--- src/rtl/riscv_ctrl_pkg.sv ---
// Shared encodings for the RV32I multi-cycle control unit: opcodes, FSM states and
// the pc_sel / wb_sel / trap_cause codes driven onto the datapath.
package riscv_ctrl_pkg;

   localparam logic [6:0] OP_R      = 7'b0110011;
   localparam logic [6:0] OP_IMM    = 7'b0010011;
   localparam logic [6:0] OP_LOAD   = 7'b0000011;
   localparam logic [6:0] OP_STORE  = 7'b0100011;
   localparam logic [6:0] OP_BRANCH = 7'b1100011;
   localparam logic [6:0] OP_JAL    = 7'b1101111;
   localparam logic [6:0] OP_JALR   = 7'b1100111;
   localparam logic [6:0] OP_LUI    = 7'b0110111;
   localparam logic [6:0] OP_SYSTEM = 7'b1110011;

   typedef enum logic [2:0] {
      FETCH  = 3'd0,
      DECODE = 3'd1,
      EXEC   = 3'd2,
      MEM    = 3'd3,
      WB     = 3'd4,
      HALT   = 3'd5,
      TRAP   = 3'd6
   } state_e;

   localparam logic [1:0] PC_PLUS4  = 2'd0;
   localparam logic [1:0] PC_BRANCH = 2'd1;
   localparam logic [1:0] PC_JALR   = 2'd2;

   localparam logic [1:0] WB_ALU = 2'd0;
   localparam logic [1:0] WB_MEM = 2'd1;
   localparam logic [1:0] WB_PC4 = 2'd2;

   localparam logic [1:0] CAUSE_NONE    = 2'd0;
   localparam logic [1:0] CAUSE_ILLEGAL = 2'd1;
   localparam logic [1:0] CAUSE_IMEM    = 2'd2;
   localparam logic [1:0] CAUSE_DMEM    = 2'd3;

   function automatic logic is_exec_op(input logic [6:0] op);
      return op inside {OP_R, OP_IMM, OP_LOAD, OP_STORE, OP_BRANCH, OP_JAL, OP_JALR, OP_LUI};
   endfunction

endpackage

--- src/rtl/mem_wait_timer.sv ---
// Saturating wait counter shared by the instruction-fetch and data-memory handshakes;
// flags a timeout when a request has waited MEM_TIMEOUT cycles without ready.
module mem_wait_timer #(
   parameter int unsigned MEM_TIMEOUT = 255,
   parameter int unsigned TIMER_W     = 10
) (
   input  logic clk,
   input  logic rst_n,
   input  logic i_clear,
   input  logic i_cnt_en,
   input  logic i_ready,
   output logic o_timeout
);

   localparam logic [TIMER_W-1:0] LIMIT = TIMER_W'(MEM_TIMEOUT);

   logic [TIMER_W-1:0] r_cnt;

   always_ff @(posedge clk or negedge rst_n) begin
      if (!rst_n) begin
         r_cnt <= '0;
      end else if (i_clear || i_ready) begin
         r_cnt <= '0;
      end else if (i_cnt_en && (r_cnt != LIMIT)) begin
         r_cnt <= r_cnt + 1'b1;
      end
   end

   // A ready arriving at the limit wins over the timeout.
   assign o_timeout = i_cnt_en && !i_ready && (r_cnt == LIMIT);

endmodule

--- src/rtl/multicycle_control.sv ---
// Multi-cycle RV32I sequencer: steps each instruction through FETCH/DECODE/EXEC/MEM/WB,
// drives datapath enables and owns the memory handshakes with timeout trapping.
module multicycle_control
   import riscv_ctrl_pkg::*;
#(
   parameter int unsigned MEM_TIMEOUT = 255,
   parameter int unsigned TIMER_W     = 10
) (
   input  logic       clk,
   input  logic       rst_n,
   input  logic [6:0] opcode,
   input  logic [2:0] funct3,
   input  logic [4:0] rd,
   input  logic       branch_taken,
   input  logic       imem_ready,
   input  logic       dmem_ready,
   output logic       imem_req,
   output logic       ir_we,
   output logic       dmem_req,
   output logic       dmem_we,
   output logic       reg_we,
   output logic       pc_we,
   output logic [1:0] pc_sel,
   output logic [1:0] wb_sel,
   output logic       alu_src_imm,
   output logic       retire,
   output logic       halted,
   output logic       trap,
   output logic [1:0] trap_cause,
   output logic [2:0] state
);

   state_e     r_state;
   logic       r_run;
   logic       r_halted;
   logic       r_trap;
   logic [1:0] r_cause;

   logic w_in_fetch;
   logic w_in_mem;
   logic w_ready;
   logic w_timeout;
   logic w_unused;

   // r_run holds off the first fetch request until one clock after reset release.
   assign w_in_fetch = r_run && (r_state == FETCH);
   assign w_in_mem   = (r_state == MEM);
   assign w_ready    = w_in_fetch ? imem_ready : dmem_ready;
   assign w_unused   = ^funct3;

   mem_wait_timer #(
      .MEM_TIMEOUT(MEM_TIMEOUT),
      .TIMER_W    (TIMER_W)
   ) u_timer (
      .clk      (clk),
      .rst_n    (rst_n),
      .i_clear  (!(w_in_fetch || w_in_mem)),
      .i_cnt_en (w_in_fetch || w_in_mem),
      .i_ready  (w_ready),
      .o_timeout(w_timeout)
   );

   always_ff @(posedge clk or negedge rst_n) begin
      if (!rst_n) begin
         r_state  <= FETCH;
         r_run    <= 1'b0;
         r_halted <= 1'b0;
         r_trap   <= 1'b0;
         r_cause  <= CAUSE_NONE;
      end else begin
         r_run <= 1'b1;
         case (r_state)
            FETCH: begin
               if (r_run && imem_ready) begin
                  r_state <= DECODE;
               end else if (w_timeout) begin
                  r_state <= TRAP;
                  r_trap  <= 1'b1;
                  r_cause <= CAUSE_IMEM;
               end
            end
            DECODE: begin
               if (is_exec_op(opcode)) begin
                  r_state <= EXEC;
               end else if (opcode == OP_SYSTEM) begin
                  r_state  <= HALT;
                  r_halted <= 1'b1;
               end else begin
                  r_state <= TRAP;
                  r_trap  <= 1'b1;
                  r_cause <= CAUSE_ILLEGAL;
               end
            end
            EXEC: begin
               if (opcode == OP_LOAD || opcode == OP_STORE) r_state <= MEM;
               else if (opcode == OP_BRANCH)                r_state <= FETCH;
               else                                         r_state <= WB;
            end
            MEM: begin
               if (dmem_ready) begin
                  r_state <= (opcode == OP_STORE) ? FETCH : WB;
               end else if (w_timeout) begin
                  r_state <= TRAP;
                  r_trap  <= 1'b1;
                  r_cause <= CAUSE_DMEM;
               end
            end
            WB:      r_state <= FETCH;
            default: r_state <= r_state;
         endcase
      end
   end

   always_comb begin
      imem_req    = 1'b0;
      ir_we       = 1'b0;
      dmem_req    = 1'b0;
      dmem_we     = 1'b0;
      reg_we      = 1'b0;
      pc_we       = 1'b0;
      pc_sel      = PC_PLUS4;
      wb_sel      = WB_ALU;
      alu_src_imm = 1'b0;
      case (r_state)
         FETCH: begin
            imem_req = r_run;
            ir_we    = r_run && imem_ready;
         end
         EXEC: begin
            alu_src_imm = opcode inside {OP_IMM, OP_LOAD, OP_STORE, OP_JALR, OP_LUI};
            if (opcode == OP_BRANCH) begin
               pc_we  = 1'b1;
               pc_sel = branch_taken ? PC_BRANCH : PC_PLUS4;
            end
         end
         MEM: begin
            dmem_req = 1'b1;
            dmem_we  = (opcode == OP_STORE);
            pc_we    = (opcode == OP_STORE) && dmem_ready;
         end
         WB: begin
            reg_we = (rd != 5'd0);
            pc_we  = 1'b1;
            if (opcode == OP_LOAD)                          wb_sel = WB_MEM;
            else if (opcode == OP_JAL || opcode == OP_JALR) wb_sel = WB_PC4;
            if (opcode == OP_JAL)       pc_sel = PC_BRANCH;
            else if (opcode == OP_JALR) pc_sel = PC_JALR;
         end
         default: ;
      endcase
   end

   assign retire     = pc_we;
   assign halted     = r_halted;
   assign trap       = r_trap;
   assign trap_cause = r_cause;
   assign state      = r_state;

endmodule

--- config.mk ---
export PLATFORM = ihp-sg13g2
export DESIGN_NAME = multicycle_control
export DESIGN_NICKNAME = d
export VERILOG_FILES = /design/src/rtl/riscv_ctrl_pkg.sv /design/src/rtl/mem_wait_timer.sv /design/src/rtl/multicycle_control.sv
export SDC_FILE = /design/constraint.sdc
export NUM_CORES = 1
export LEC_CHECK = 0
export BUFFER_PORTS_ARGS = -buffer_cell sg13g2_buf_4
export CAP_MARGIN = 20
export CORE_UTILIZATION = 40
export CTS_CLUSTER_DIAMETER = 60
export CTS_CLUSTER_SIZE = 8
export DETAILED_ROUTE_END_ITERATION = 8
export PLACE_DENSITY = 0.6
export SYNTH_ARGS = -nofsm -noshare
export SYNTH_HDL_FRONTEND = slang
export SYNTH_SLANG_ARGS = --single-unit
--- constraint.sdc ---
create_clock -name clk -period 2.7 [get_ports clk]
set_input_delay 0.27 -clock clk [delete_from_list [all_inputs] [get_ports clk]]
set_output_delay 0.27 -clock clk [all_outputs]
set_load 0.03 [all_outputs]
Word-level counts from Yosys, hierarchy flattened

Cells that the tools add are included.

Bits in registers: 18
Bits in latches: 0
Bits in writable memories: 0
Bits in read-only memories: 0
Input port bits: 20
Output and inout port bits: 19
Word-level logic and storage cells: 92
Memories: 0

$add $sub $neg: 1
Multipliers: 0
Divide/modulo/power cells: 0
$lt $le $gt $ge: 0
Eq/ne operators: 21
Shifts and indexed selects: 0
Multiplexer cells: 41
Bitwise operators: 1
Reductions and logical operators: 22

Operator list:

| cell                                                                      | number |
|---|---|
| 7-bit == test (second input constant)                                     | 4 |
| 2-bit 2-to-1 mux                                                          | 12 |
| 7-bit by 6-bit == test with 1-bit output (second input constant)          | 3 |
| 3-bit 2-to-1 mux                                                          | 7 |
| 10-bit 2-to-1 mux                                                         | 2 |
| 1-bit 2-to-1 mux                                                          | 15 |
| 3-bit case mux with 5 select lines                                        | 1 |
| 5-bit nonzero test                                                        | 3 |
| 10-bit by 1-bit adder with 10-bit output (second input constant)          | 1 |
| 10-bit by 8-bit == test with 1-bit output (second input constant)         | 1 |
| 10-bit by 8-bit inequality test with 1-bit output (second input constant) | 1 |
| 2-bit inequality test (second input constant)                             | 4 |
| 8-bit nonzero test                                                        | 1 |
| 7-bit by 2-bit == test with 1-bit output (second input constant)          | 1 |
| 7-bit by 5-bit == test with 1-bit output (second input constant)          | 1 |
| 7-bit AND reduction                                                       | 1 |
| 3-bit by 2-bit == test with 1-bit output (second input constant)          | 2 |
| 1-bit logical AND                                                         | 6 |
| 1-bit case mux with 3 select lines                                        | 2 |
| 2-bit case mux with 3 select lines                                        | 1 |
| 5-bit AND reduction                                                       | 1 |
| 1-bit logical OR                                                          | 4 |
| 2-bit by 1-bit inequality test with 1-bit output (second input constant)  | 2 |
| 2-bit case mux with 2 select lines                                        | 1 |
| other kinds (8)                                                           | 9 |

Longest topological paths before layout

Gate-level depths: netlist of run 1.

Depth after elaboration: 9
Depth in mapped cells: 7
Gate-level depth less buffers: 5

Cells and area by module

From an unflattened synthesis of run 1, not the netlist that was laid out.

Cells, all modules: 166
Area, all modules: 2327.7 um^2

Modules (own cells, without submodules):

| module             | times used | cells each | area an instance (um^2) | seq. area each (um^2) |
|---|---|---|---|---|
| multicycle_control | 1          | 110        | 1395.1                  | 391.9 |
| mem_wait_timer     | 1          | 56         | 932.6                   | 489.9 |

Worst setup path before layout of run 1

Ideal clock, no wire load.

Path kind: reg-to-output
From: register r_state[1] (netlist: state[1])
To: output port pc_sel[1]
Arrival time: 1391 ps
Required time: 2430 ps
Slack: 1039 ps
Cell stages (with the launch flop): 5
Buffers on the path: 0
Path through: dfrbpq_1 -> nor2_1 -> nand2_1 -> nor4_1 -> and2_1

Cells in the longest elaborated chain, start to end: 2
Elaborated cells between the ends (all ways): 3
Those cells by class: eq/ne: 2; mux: 1

Ends and longest elaborated chain:

| item                                                                      | line                      | text |
|---|---|---|
| start, declared                                                           | multicycle_control.sv:33  | `state_e r_state;` |
| start signal, assigned                                                    | multicycle_control.sv:101 | `r_state <= (opcode == OP_STORE) ? FETCH : WB;` |
| start signal, assigned                                                    | multicycle_control.sv:109 | `default: r_state <= r_state;` |
| 3-bit == test or 3-bit by 2-bit == test with 1-bit output (tied branches) | multicycle_control.sv:124 | `case (r_state)` |
| 2-bit case mux with 2 select lines (*)                                    | multicycle_control.sv:124 |  |
| end, declared                                                             | multicycle_control.sv:23  | `output logic [1:0] pc_sel,` |

Every way passes the cells marked *; elsewhere a longest branch is shown, timed or not.

Worst setup path in the final report of run 1

From: register r_state[0] (netlist: state[0])
To: output port pc_sel[0]

Same word-level chain as after synthesis.

==> load_flow_metrics.sql, run 1 <==
INSERT INTO impl_metrics (metric_group, metric, value, unit) VALUES
('run_status', 'outcome', 'complete, no violations', ''),
('clocking', 'postCtsSetupRepairBufs', '0', ''),
('clocking', 'htree_num_levels', '2', ''),
('route', 'finalWirelength', '4394', 'um'),
('timing', 'report.final.setup_viol', '0', ''),
('timing', 'finalCritPeriodShare', '0.6080', ''),
('layout', 'multi_input_gate_area_in_the_final_layout', '1096', 'um^2'),
('route', 'dr_wl_metal3', '2060', 'um'),
('clocking', 'cts_resized', '0', ''),
('layout', 'final_nets', '209', ''),
('worst_setup_path', 'classification_of_the_worst_setup_path', 'register to output port', ''),
('route', 'antenna_violating_nets_post_route', '0', ''),
('yosys', 'post_synth.cell_area_avg', '14.42', 'um^2'),
('floorplan', 'nWellTaps', '0', ''),
('yosys', 'post_synthesis_cell_area', '2119', 'um^2'),
('worst_setup_path', 'timing.critical_path.max_delay_family', 'simple AND/OR/NAND/NOR gates', ''),
('clocking', 'clock_sinks', '18', ''),
('worst_setup_path', 'slowest_stage', 'sg13g2_nor4_1', ''),
('floorplan', 'initial_utilization', '0.4297', ''),
('min_path', 'min_path_type', 'primary input to async pin', ''),
('worst_setup_path', 'critPathBufInv', '1', ''),
('worst_setup_path', 'critical_path.max_fanout', '8', ''),
('placement', 'placedCellCount', '182', ''),
('worst_setup_path', 'element_type_at_the_critical_path_end', 'output port', ''),
('timing', 'fin_skew', '0.002478', 'ns'),
('clocking', 'cts-buffers-inserted', '5', ''),
('clocking', 'clk_path_buf_depth', '2', ''),
('flow_run', 'maxCapViolations', '0', ''),
('route', 'detail_route.drc_violations', '0', ''),
('worst_setup_path', 'ff2ff_setup_slack', '1.38', 'ns'),
('worst_setup_path', 'timing.critical_path.cells', 'nor2_1 > nand2_1 > nor4_1 > nand2_1 > nand2_1 > buf_4', ''),
('timing', 'timing.final.max_slew_violations', '0', ''),
('placement', 'detailedPlacementHpwl', '3608', 'um'),
('yosys', 'syn-num-nets', '167', ''),
('route', 'route.detailed.vias_per_inst', '6.021', ''),
('floorplan', 'std_cell_rows', '18', ''),
('timing', 'unrepaired_setup_endpoints_after_global_routing', 'no', ''),
('floorplan', 'die_area', '11620', 'um^2'),
('yosys', 'post_synth_num_cell_types', '29', ''),
('global_route', 'via_count_of_the_first_global_routing_pass', '1134', ''),
('global_route', 'grtUsageTotal', '0.05353', ''),
('global_route', 'antenna_found_initial', '0', ''),
('timing', 'final.min_clock_period', '1.642', 'ns'),
('layout', 'drive_above_1_share', '0.2169', ''),
('power', 'power_frac_seq', '0.498', ''),
('route', 'drtPass1Iterations', '4', ''),
('floorplan', 'coreArea', '4932', 'um^2'),
('clocking', 'tritoncts_clock_tree', 'done', ''),
('layout', 'syn2layout_area_growth', '26.28', '%'),
('yosys', 'synth.yosys.seq_area_share', '0.4161', ''),
('route', 'wl_metal4', '52', 'um'),
('worst_setup_path', 'worst-endpoint-arrival', '1.37', 'ns'),
('global_route', 'maximum_number_of_pins_on_one_net_before_global_route_repair', '9', ''),
('global_route', 'grt_pass1_wl', '6948', 'um'),
('power', 'power-per-cell-area', '312.2', 'nW/um^2'),
('placement', 'preCtsSetupSlack', '1.170', 'ns'),
('timing', 'hold_viol', '0', ''),
('layout', 'final_cell_count_no_fill', '189', ''),
('route', 'wl_per_cell', '23.25', 'um'),
('worst_setup_path', 'slowest_delay', '0.28', 'ns'),
('floorplan', 'die_x', '107.8', 'um'),
('worst_setup_path', 'start_kind', 'register', ''),
('worst_setup_path', 'required', '2.43', 'ns'),
('layout', 'sequential_cell_area', '881.8', 'um^2'),
('power', 'combinationalPowerShare', '0.349', ''),
('global_route', 'grt_overflow', '0', ''),
('power', 'peak_supply_drop', '2.089', 'mV'),
('yosys', 'synth_seq_cells', '18', ''),
('power', 'net_load_switching_power', '0.2462', 'mW'),
('power', 'pwr-share-clk', '0.153', ''),
('worst_setup_path', 'cpMostUsedCell', 'sg13g2_nand2_1', '');
Yosys cell counts:
library cell / n / area share
sg13g2_a21oi_2: 1 / 0.0069
sg13g2_dfrbpq_1: 18 / 0.42
sg13g2_nor2_1: 16 / 0.055
sg13g2_nand4_1: 2 / 0.010
sg13g2_tiehi: 1 / 0.0034
sg13g2_nor3_1: 7 / 0.030
sg13g2_nand3b_1: 3 / 0.018
sg13g2_buf_4: 2 / 0.014
sg13g2_buf_1: 2 / 0.0069
sg13g2_and3_1: 4 / 0.024
sg13g2_nor4_1: 7 / 0.036
sg13g2_nand3_1: 7 / 0.030
sg13g2_o21ai_1: 7 / 0.030
sg13g2_mux2_1: 1 / 0.0086
sg13g2_buf_8: 1 / 0.011
sg13g2_or3_1: 1 / 0.0060
sg13g2_and4_1: 4 / 0.027
sg13g2_or2_1: 3 / 0.013
sg13g2_buf_2: 2 / 0.0086
sg13g2_a22oi_1: 6 / 0.031
sg13g2_a21o_1: 3 / 0.018
sg13g2_a21oi_1: 9 / 0.039
sg13g2_and2_1: 3 / 0.013
sg13g2_nor2b_1: 9 / 0.039
sg13g2_xor2_1: 3 / 0.021
sg13g2_or4_1: 2 / 0.014
sg13g2_nand2b_1: 2 / 0.0086
sg13g2_nand2_1: 12 / 0.041
sg13g2_inv_1: 9 / 0.023
final cells by class:
cell class	instances	area share
clock buffers	5	0.02712
inverters	9	0.01831
clock inverters	2	0.004068
tie cells	1	0.002712
multi-input cells	112	0.4095
repair buffers	42	0.2088
flip-flops and latches	18	0.3295
registers in the layout (all words and copies together) (netlist names):
signal and cells:
halted 1, r_run 1, state 3, trap 1, trap_cause 2, u_timer.r_cnt 10
routing by layer:
metal,GRT usage,up-vias,part of all wire
Metal1,-,611,-
Metal2,0.1309,511,0.52
Metal3,0.08821,16,0.47
Metal4,0,0,0.012
Metal5,0,-,0
worst reg2reg max path, stage delays in order (launching register included):
cell and delay (ns):
sg13g2_dfrbpq_1 0.25, sg13g2_nor2_1 0.22, sg13g2_a22oi_1 0.16, sg13g2_or4_1 0.34, sg13g2_a22oi_1 0.13, sg13g2_or3_1 0.11
per-stage QoR:
step                      area [um^2]  total power, mW    util  hold WS (ns)
after floorplan                  2119           0.5955       -        0.2922
after global placement           2593           0.7075  0.5258        0.2912
after detailed placement         2593           0.7110  0.5258        0.2905
after CTS                        2676           0.8429  0.5427        0.2674
after global routing             2676           0.8759  0.5427        0.2645
final                            2676           0.8354  0.5427        0.2701
logic make-up after synthesis:
| group | after synthesis | synth area share |
|---|---|---|
| mux | 1 | 0.008563 |
| simple gates | 82 | 0.3639 |
| xor+xnor | 3 | 0.02055 |
| other cells | 1 | 0.003425 |
| compound gates | 26 | 0.1241 |
| buf+inv | 16 | 0.06336 |
| flops | 18 | 0.4161 |
power groups by stage:
stage | Combinational [mW] | Clock [mW] | Sequential [mW]
after floorplan | 0.157 | 0 | 0.438
after global placement | 0.288 | 0 | 0.419
after detailed placement | 0.291 | 0 | 0.420
after CTS | 0.293 | 0.134 | 0.416
after global routing | 0.314 | 0.144 | 0.418
final | 0.291 | 0.128 | 0.416
cell usage in the layout (no fill, tap or decap), drive strengths merged:
cell    instances
or4             2
mux2            1
tiehi           1
nand4           2
a21oi          10
or2             3
nand3b          3
o21ai           7
nor2           16
nor4            7
buf            47
a21o            3
and3            4
a22oi           6
xor2            3
and2            3
nand3           7
nand2b          2
or3             1
nand2          12
and4            4
nor3            7
dfrbpq         18
nor2b           9
inv            11
worst paths after layout:
| check | cells after the start | from | to |
|---|---|---|---|
| worst max-delay path | 6 | state[0]$_DFFE_PN0P_ | pc_sel[0] |
| worst min-delay path | 1 | rst_n | u_timer.r_cnt[0]$_DFFE_PN0P_ |
| worst max register to register | 5 | state[0]$_DFFE_PN0P_ | state[2]$_DFFE_PN0P_ |
| worst min register to register | 1 | halted$_DFFE_PN0P_ | halted$_DFFE_PN0P_ |
| max in group asynchronous | 2 | rst_n | trap$_DFFE_PN0P_ |
| min in group clk | 1 | halted$_DFFE_PN0P_ | halted$_DFFE_PN0P_ |
No activity file was read; power rests on OpenSTA's default activity.
==> inputs of run 2 (changes only) <==
--- a/config.mk
+++ b/config.mk
@@ -11,7 +11,7 @@
 export CTS_CLUSTER_DIAMETER = 60
 export CTS_CLUSTER_SIZE = 8
 export DETAILED_ROUTE_END_ITERATION = 8
-export PLACE_DENSITY = 0.6
+export PLACE_DENSITY = 0.63
 export SYNTH_ARGS = -nofsm -noshare
 export SYNTH_HDL_FRONTEND = slang
 export SYNTH_SLANG_ARGS = --single-unit
==> constraint.sdc (replaced) <==
create_clock -name clk -period 1.4 [get_ports clk]
set_input_delay 0.14 -clock clk [delete_from_list [all_inputs] [get_ports clk]]
set_output_delay 0.14 -clock clk [all_outputs]
set_load 0.03 [all_outputs]
==> run 2 against run 1 <==
Power rose by 97%; critical path depth rose by 1; global-route usage rose by 0.48 points; clock skew rose by 0.0013 ns.
==> load_flow_metrics.sql, run 2 (synthesis gave the netlist of run 1 again) <==
INSERT INTO impl_metrics (metric_group, metric, value, unit) VALUES
('run_status', 'outcome', 'complete, no violations', ''),
('floorplan', 'coreArea', '4932', 'um^2'),
('timing', 'drv_fanout', '0', ''),
('layout', 'design_area', '2743', 'um^2'),
('floorplan', 'design.portCount', '39', ''),
('power', 'power_frac_seq', '0.485', ''),
('clocking', 'cts.hold.buffers_added', '0', ''),
('worst_setup_path', 'start_kind', 'register', ''),
('floorplan', 'std_cell_rows', '18', ''),
('timing', 'unrepaired_setup_endpoints_after_global_routing', 'no', ''),
('route', 'route.detailed.vias_per_inst', '6.000', ''),
('route', 'vias', '1176', ''),
('floorplan', 'die_height', '107.8', 'um'),
('route', 'detail_route.drc_violations', '0', ''),
('clocking', 'cts-buffers-inserted', '5', ''),
('route', 'antenna_violating_nets_post_route', '0', ''),
('layout', 'n_antenna_cell', '0', ''),
('layout', 'most-common-layout-cells', 'sg13g2_buf_4 (40), sg13g2_dfrbpq_1 (18), sg13g2_nor2_1 (15)', ''),
('layout', 'final_nets', '216', ''),
('min_path', 'min_path_type', 'primary input to async pin', ''),
('floorplan', 'initial_utilization', '0.4297', ''),
('clocking', 'clk_path_buf_depth', '2', ''),
('route', 'wl_per_cell', '22.84', 'um'),
('worst_setup_path', 'required', '1.26', 'ns'),
('power', 'switching_share', '0.3001', ''),
('timing', 'report.final.setup_viol', '0', ''),
('worst_setup_path', 'element_type_at_the_critical_path_end', 'output port', ''),
('power', 'power_leakage', '151.1', 'nW'),
('floorplan', 'nWellTaps', '0', ''),
('timing', 'final.min_clock_period', '1.260', 'ns'),
('floorplan', 'die_area', '11620', 'um^2'),
('floorplan', 'die_x', '107.8', 'um'),
('clocking', 'cts_resized', '0', ''),
('placement', 'dpl-instance-area', '2654', 'um^2'),
('clocking', 'clkSlewWorstSetupHoldPaths', '0.04', 'ns'),
('timing', 'timing_worst_slew_pin_value', '0.3280', 'ns'),
('power', 'design_power_total', '1.649', 'mW'),
('route', 'drtIter0Drc', '55', ''),
('clocking', 'cts_root_buffer', 'sg13g2_buf_4', ''),
('timing', 'fin_skew', '0.003808', 'ns'),
('worst_setup_path', 'classification_of_the_worst_setup_path', 'register to output port', ''),
('timing', 'totalNegativeSetupSlack', '0', 'ns'),
('layout', 'final_cell_count_no_fill', '196', ''),
('global_route', 'grtUsageTotal', '0.05831', ''),
('global_route', 'grt_overflow', '0', ''),
('placement', 'detailedPlacementHpwl', '3560', 'um'),
('global_route', 'via_count_of_the_first_global_routing_pass', '1269', ''),
('worst_setup_path', 'critical_path.max_fanout', '6', ''),
('layout', 'largest_register_ff_count', '10', ''),
('global_route', 'antenna_found_initial', '0', ''),
('clocking', 'clk-insertion-delay-late', '0.19', 'ns'),
('placement', 'gp_routability_congestion', '0.5294', ''),
('power', 'intPower', '1.154', 'mW'),
('timing', 'slew-limit-headroom', '0.8692', ''),
('power', 'pwr-share-clk', '0.155', ''),
('placement', 'placedCellCount', '189', ''),
('power', 'net_load_switching_power', '0.4948', 'mW'),
('route', 'drtPass1Iterations', '4', ''),
('clocking', 'postCtsSetupRepairBufs', '0', ''),
('route', 'finalWirelength', '4476', 'um'),
('timing', 'timing.final.max_slew_violations', '0', ''),
('clocking', 'htree_num_levels', '2', ''),
('clocking', 'tritoncts_clock_tree', 'done', ''),
('placement', 'port-buffer-count', '35', ''),
('timing', 'fmax', '0.7939', 'GHz'),
('global_route', 'grt_pass1_wl', '7394', 'um'),
('layout', 'final_core_utilization', '0.5563', ''),
('clocking', 'clock_sinks', '18', ''),
('layout', 'regMostFlops', 'u_timer.r_cnt', ''),
('layout', 'layout_commonest_cell', 'sg13g2_buf_4', ''),
('power', 'power-per-cell-area', '601.0', 'nW/um^2'),
('power', 'peak_supply_drop', '4.306', 'mV'),
('timing', 'finalCritPeriodShare', '0.8997', ''),
('layout', 'drive_above_1_share', '0.2245', ''),
('global_route', 'maximum_number_of_pins_on_one_net_before_global_route_repair', '9', ''),
('layout', 'syn2layout_area_growth', '29.45', '%'),
('timing', 'hold_viol', '0', ''),
('flow_run', 'maxCapViolations', '0', ''),
('worst_setup_path', 'worst-endpoint-arrival', '1.12', 'ns'),
('power', 'combinationalPowerShare', '0.359', '');
-- run 2: cell count changes in the layout (fill, tap and decap cells not counted) --
| cell | previous run | this run |
|---|---|---|
| sg13g2_buf_1 | 7 | 13 |
| sg13g2_buf_2 | 0 | 1 |
| sg13g2_nor2_1 | 16 | 15 |
| sg13g2_nor4_1 | 7 | 6 |
| sg13g2_nor4_2 | 0 | 1 |
| sg13g2_nor2_2 | 0 | 1 |
-- run 2: final cells by class --
type / count / area (um^2)
Clock inverter: 2 / 10.89
Multi-Input combinational cell: 112 / 1110
Sequential cell: 18 / 881.8
Tie cell: 1 / 7.258
Timing Repair Buffer: 49 / 611.5
Clock buffer: 5 / 72.58
Inverter: 9 / 48.99
Fill cell: 287 / 2188
-- run 2: worst paths after layout --
check                           depth (start not counted)  slack (ns)                      endpoint                    startpoint
max in group asynchronous                               2        0.97  u_timer.r_cnt[0]$_DFFE_PN0P_                         rst_n
worst max register to register                          6        0.20  u_timer.r_cnt[8]$_DFFE_PN0P_  u_timer.r_cnt[1]$_DFFE_PN0P_
worst min-delay path                                    1        0.16          state[2]$_DFFE_PN0P_                         rst_n
worst max-delay path                                    7        0.14                     pc_sel[0]          state[0]$_DFFE_PN0P_
min in group clk                                        4        0.22          state[0]$_DFFE_PN0P_                    dmem_ready
worst min register to register                          1        0.30            halted$_DFFE_PN0P_            halted$_DFFE_PN0P_
-- run 2: worst max-delay path: stages, from the launching register on --
cell and delay (ns):
sg13g2_dfrbpq_1 0.23, sg13g2_nor2_2 0.11, sg13g2_buf_1 0.10, sg13g2_nand2_1 0.09, sg13g2_nor4_2 0.15, sg13g2_nand2_1 0.09, sg13g2_nand2_1 0.05, sg13g2_buf_4 0.11
-- run 2: power groups by stage --
stage | logic (mW) | registers (mW) | clock network, mW
after floorplan | 0.306 | 0.845 | 0
after global placement | 0.586 | 0.805 | 0
after detailed placement | 0.587 | 0.803 | 0
after CTS | 0.592 | 0.796 | 0.264
after global routing | 0.649 | 0.807 | 0.284
final | 0.592 | 0.800 | 0.256
-- run 2: stage by stage --
step                setup WS [ns]  hold slack (ns)
floorplan                  0.1019           0.2370
global placement           0.2258           0.2798
detailed placement         0.2194           0.2795
CTS                       0.03517           0.1553
global route              0.02295           0.1543
finish                     0.1404           0.1627
-- run 2: metal layers --
layer | up-vias | GRT usage | wire length (um)
Metal1 | 627 | - | -
Metal2 | 536 | 0.1377 | 2319
Metal3 | 13 | 0.09984 | 2121
Metal4 | 0 | 0 | 35
Metal5 | - | 0 | 0
==> inputs of run 3 (changes only) <==
--- a/config.mk
+++ b/config.mk
@@ -7,6 +7,7 @@
 export LEC_CHECK = 0
 export BUFFER_PORTS_ARGS = -buffer_cell sg13g2_buf_4
 export CAP_MARGIN = 20
+export CORE_MARGIN = 35
 export CORE_UTILIZATION = 40
 export CTS_CLUSTER_DIAMETER = 60
 export CTS_CLUSTER_SIZE = 8
==> run 3 against run 2 <==
Sequential share of layout area is 0.19 points higher; fmax shrank 2.0%; register-to-register slack lost 0.03 ns; utilization decreased by 0.33 points; combinational power is 2% lower; clock-buffer cell count unchanged; via count fell by 1.2%; largest power group unchanged.
==> load_flow_metrics.sql, run 3 (synthesis gave the netlist of run 1 again) <==
INSERT INTO impl_metrics (metric_group, metric, value, unit) VALUES
('timing', 'timing.final.max_slew_violations', '0', ''),
('flow_run', 'maxCapViolations', '0', ''),
('timing', 'final.min_clock_period', '1.285', 'ns'),
('global_route', 'grt_overflow', '0', ''),
('route', 'wl_metal2', '2748', 'um'),
('worst_setup_path', 'timing.critical_path.cells', 'buf_1 > nand3b_1 > nor2_1 > a22oi_1 > o21ai_1 > buf_4', ''),
('layout', 'syn2layout_area_growth', '28.68', '%'),
('layout', 'nFillCells', '300', ''),
('clocking', 'cts_root_buffer', 'sg13g2_buf_4', ''),
('worst_setup_path', 'critPathBufInv', '2', ''),
('placement', 'detailedPlacementHpwl', '4346', 'um'),
('run_status', 'outcome', 'complete, no violations', ''),
('route', 'route.detailed.vias_per_inst', '5.990', ''),
('route', 'antenna_violating_nets_post_route', '0', ''),
('clocking', 'cts-buffers-inserted', '5', ''),
('worst_setup_path', 'start_kind', 'register', ''),
('worst_setup_path', 'worst-endpoint-arrival', '1.15', 'ns'),
('clocking', 'htree_num_levels', '2', ''),
('worst_setup_path', 'element_type_at_the_critical_path_end', 'output port', ''),
('timing', 'finalHoldWorstSlack', '0.1538', 'ns'),
('layout', 'n_antenna_cell', '0', ''),
('clocking', 'clkSlewWorstSetupHoldPaths', '0.04', 'ns'),
('floorplan', 'die_x', '142.8', 'um'),
('placement', 'gp_routability_congestion', '0.5108', ''),
('clocking', 'tritoncts_clock_tree', 'done', ''),
('layout', 'layout_commonest_cell', 'sg13g2_buf_4', ''),
('layout', 'regMostFlops', 'u_timer.r_cnt', ''),
('clocking', 'clk-insertion-delay-late', '0.18', 'ns'),
('global_route', 'grtUsageTotal', '0.03538', ''),
('global_route', 'via_count_of_the_first_global_routing_pass', '1249', ''),
('layout', 'most-common-layout-cells', 'sg13g2_buf_4 (40), sg13g2_dfrbpq_1 (18), sg13g2_nor2_1 (15)', ''),
('clocking', 'cts_resized', '0', ''),
('layout', 'drive_above_1_share', '0.2216', ''),
('worst_setup_path', 'critical_path.max_fanout', '6', ''),
('floorplan', 'design.portCount', '39', ''),
('route', 'dr_wl_metal3', '2313', 'um'),
('route', 'wl_metal4', '30', 'um'),
('timing', 'totalNegativeSetupSlack', '0', 'ns'),
('power', 'peak_supply_drop', '5.741', 'mV'),
('floorplan', 'nWellTaps', '0', ''),
('worst_setup_path', 'slowest_delay', '0.22', 'ns'),
('clocking', 'postCtsSetupRepairBufs', '0', ''),
('worst_setup_path', 'slowest_stage', 'sg13g2_dfrbpq_1', ''),
('timing', 'drv_fanout', '0', ''),
('floorplan', 'die_height', '142.8', 'um'),
('layout', 'final_nets', '214', ''),
('power', 'power_leakage', '149.6', 'nW'),
('route', 'detail_route.drc_violations', '0', ''),
('route', 'wl_per_cell', '26.25', 'um'),
('floorplan', 'initial_utilization', '0.4297', ''),
('floorplan', 'std_cell_rows', '18', ''),
('route', 'drtPass1Iterations', '4', ''),
('timing', 'timing_worst_slew_pin_value', '0.3224', 'ns'),
('layout', 'largest_register_ff_count', '10', ''),
('timing', 'fin_skew', '0.002643', 'ns'),
('floorplan', 'die_area', '20390', 'um^2'),
('timing', 'report.final.setup_viol', '0', ''),
('global_route', 'antenna_found_initial', '0', ''),
('timing', 'slew-limit-headroom', '0.8714', ''),
('timing', 'hold_viol', '0', ''),
('min_path', 'min_path_type', 'primary input to async pin', ''),
('worst_setup_path', 'required', '1.26', 'ns'),
('timing', 'unrepaired_setup_endpoints_after_global_routing', 'no', ''),
('floorplan', 'coreArea', '4932', 'um^2'),
('route', 'vias', '1162', ''),
('clocking', 'clock_sinks', '18', ''),
('route', 'finalWirelength', '5092', 'um'),
('route', 'drtIter0Drc', '42', ''),
('worst_setup_path', 'timing.critical_path.max_delay_family', 'buffers and inverters', ''),
('timing', 'finalCritPeriodShare', '0.9181', ''),
('global_route', 'grt_pass1_wl', '7984', 'um'),
('placement', 'port-buffer-count', '35', ''),
('clocking', 'cts.hold.buffers_added', '0', ''),
('global_route', 'maximum_number_of_pins_on_one_net_before_global_route_repair', '9', ''),
('timing', 'fmax', '0.7780', 'GHz'),
('worst_setup_path', 'classification_of_the_worst_setup_path', 'register to output port', ''),
('power', 'power-per-cell-area', '600.7', 'nW/um^2'),
('clocking', 'clk_path_buf_depth', '2', '');
==> run 3: cell types whose count changed in the layout (fill, tap and decap cells not counted) <==
cell / before / now
sg13g2_buf_2: 1 / 0
sg13g2_buf_1: 13 / 12
==> run 3: final cells by class <==
type                            instances  area, um^2  share of cell area
Multi-Input combinational cell        112        1110              0.4072
Sequential cell                        18       881.8              0.3234
Timing Repair Buffer                   47       595.1              0.2182
Clock buffer                            5       72.58             0.02661
Inverter                                9       48.99             0.01796
Clock inverter                          2       10.89            0.003992
Tie cell                                1       7.258            0.002661
==> run 3: per-stage QoR <==
step / cells / setup WS [ns] / utilization / total power [mW] / instance area [um^2]
after detailed placement: 187 / 0.1749 / 0.5353 / 1.398 / 2640
after CTS: 194 / 0.1033 / 0.5522 / 1.650 / 2723
final: 194 / 0.1146 / 0.5530 / 1.638 / 2727
after global routing: 194 / 0.02753 / 0.5530 / 1.729 / 2727
after floorplan: 147 / 0.1019 / - / 1.150 / 2130
after global placement: 187 / 0.2003 / 0.5353 / 1.396 / 2640
==> run 3: final timing paths <==
| check | from | end | slack [ns] | cells after the start |
|---|---|---|---|---|
| min in group clk | dmem_ready | state[0]$_DFFE_PN0P_ | 0.21 | 4 |
| max in group asynchronous | rst_n | u_timer.r_cnt[1]$_DFFE_PN0P_ | 0.96 | 2 |
| min | rst_n | trap_cause[0]$_DFFE_PN0P_ | 0.15 | 1 |
| max | state[1]$_DFFE_PN0P_ | pc_we | 0.11 | 6 |
| max reg2reg | u_timer.r_cnt[1]$_DFFE_PN0P_ | state[2]$_DFFE_PN0P_ | 0.17 | 5 |
| min reg2reg | halted$_DFFE_PN0P_ | halted$_DFFE_PN0P_ | 0.29 | 1 |
==> run 3: power breakdown <==
part,internal [mW],switching [mW],total (mW)
registers,0.764,0.0448,0.809
clock network,0.135,0.114,0.250
logic,0.249,0.331,0.579
==> run 3: metal layers <==
| layer | track usage | vias up | part of all wire |
|---|---|---|---|
| Metal1 | - | 624 | - |
| Metal4 | 0 | 0 | 0.0059 |
| Metal2 | 0.08437 | 528 | 0.54 |
| Metal3 | 0.05963 | 10 | 0.45 |
| Metal5 | 0 | - | 0 |
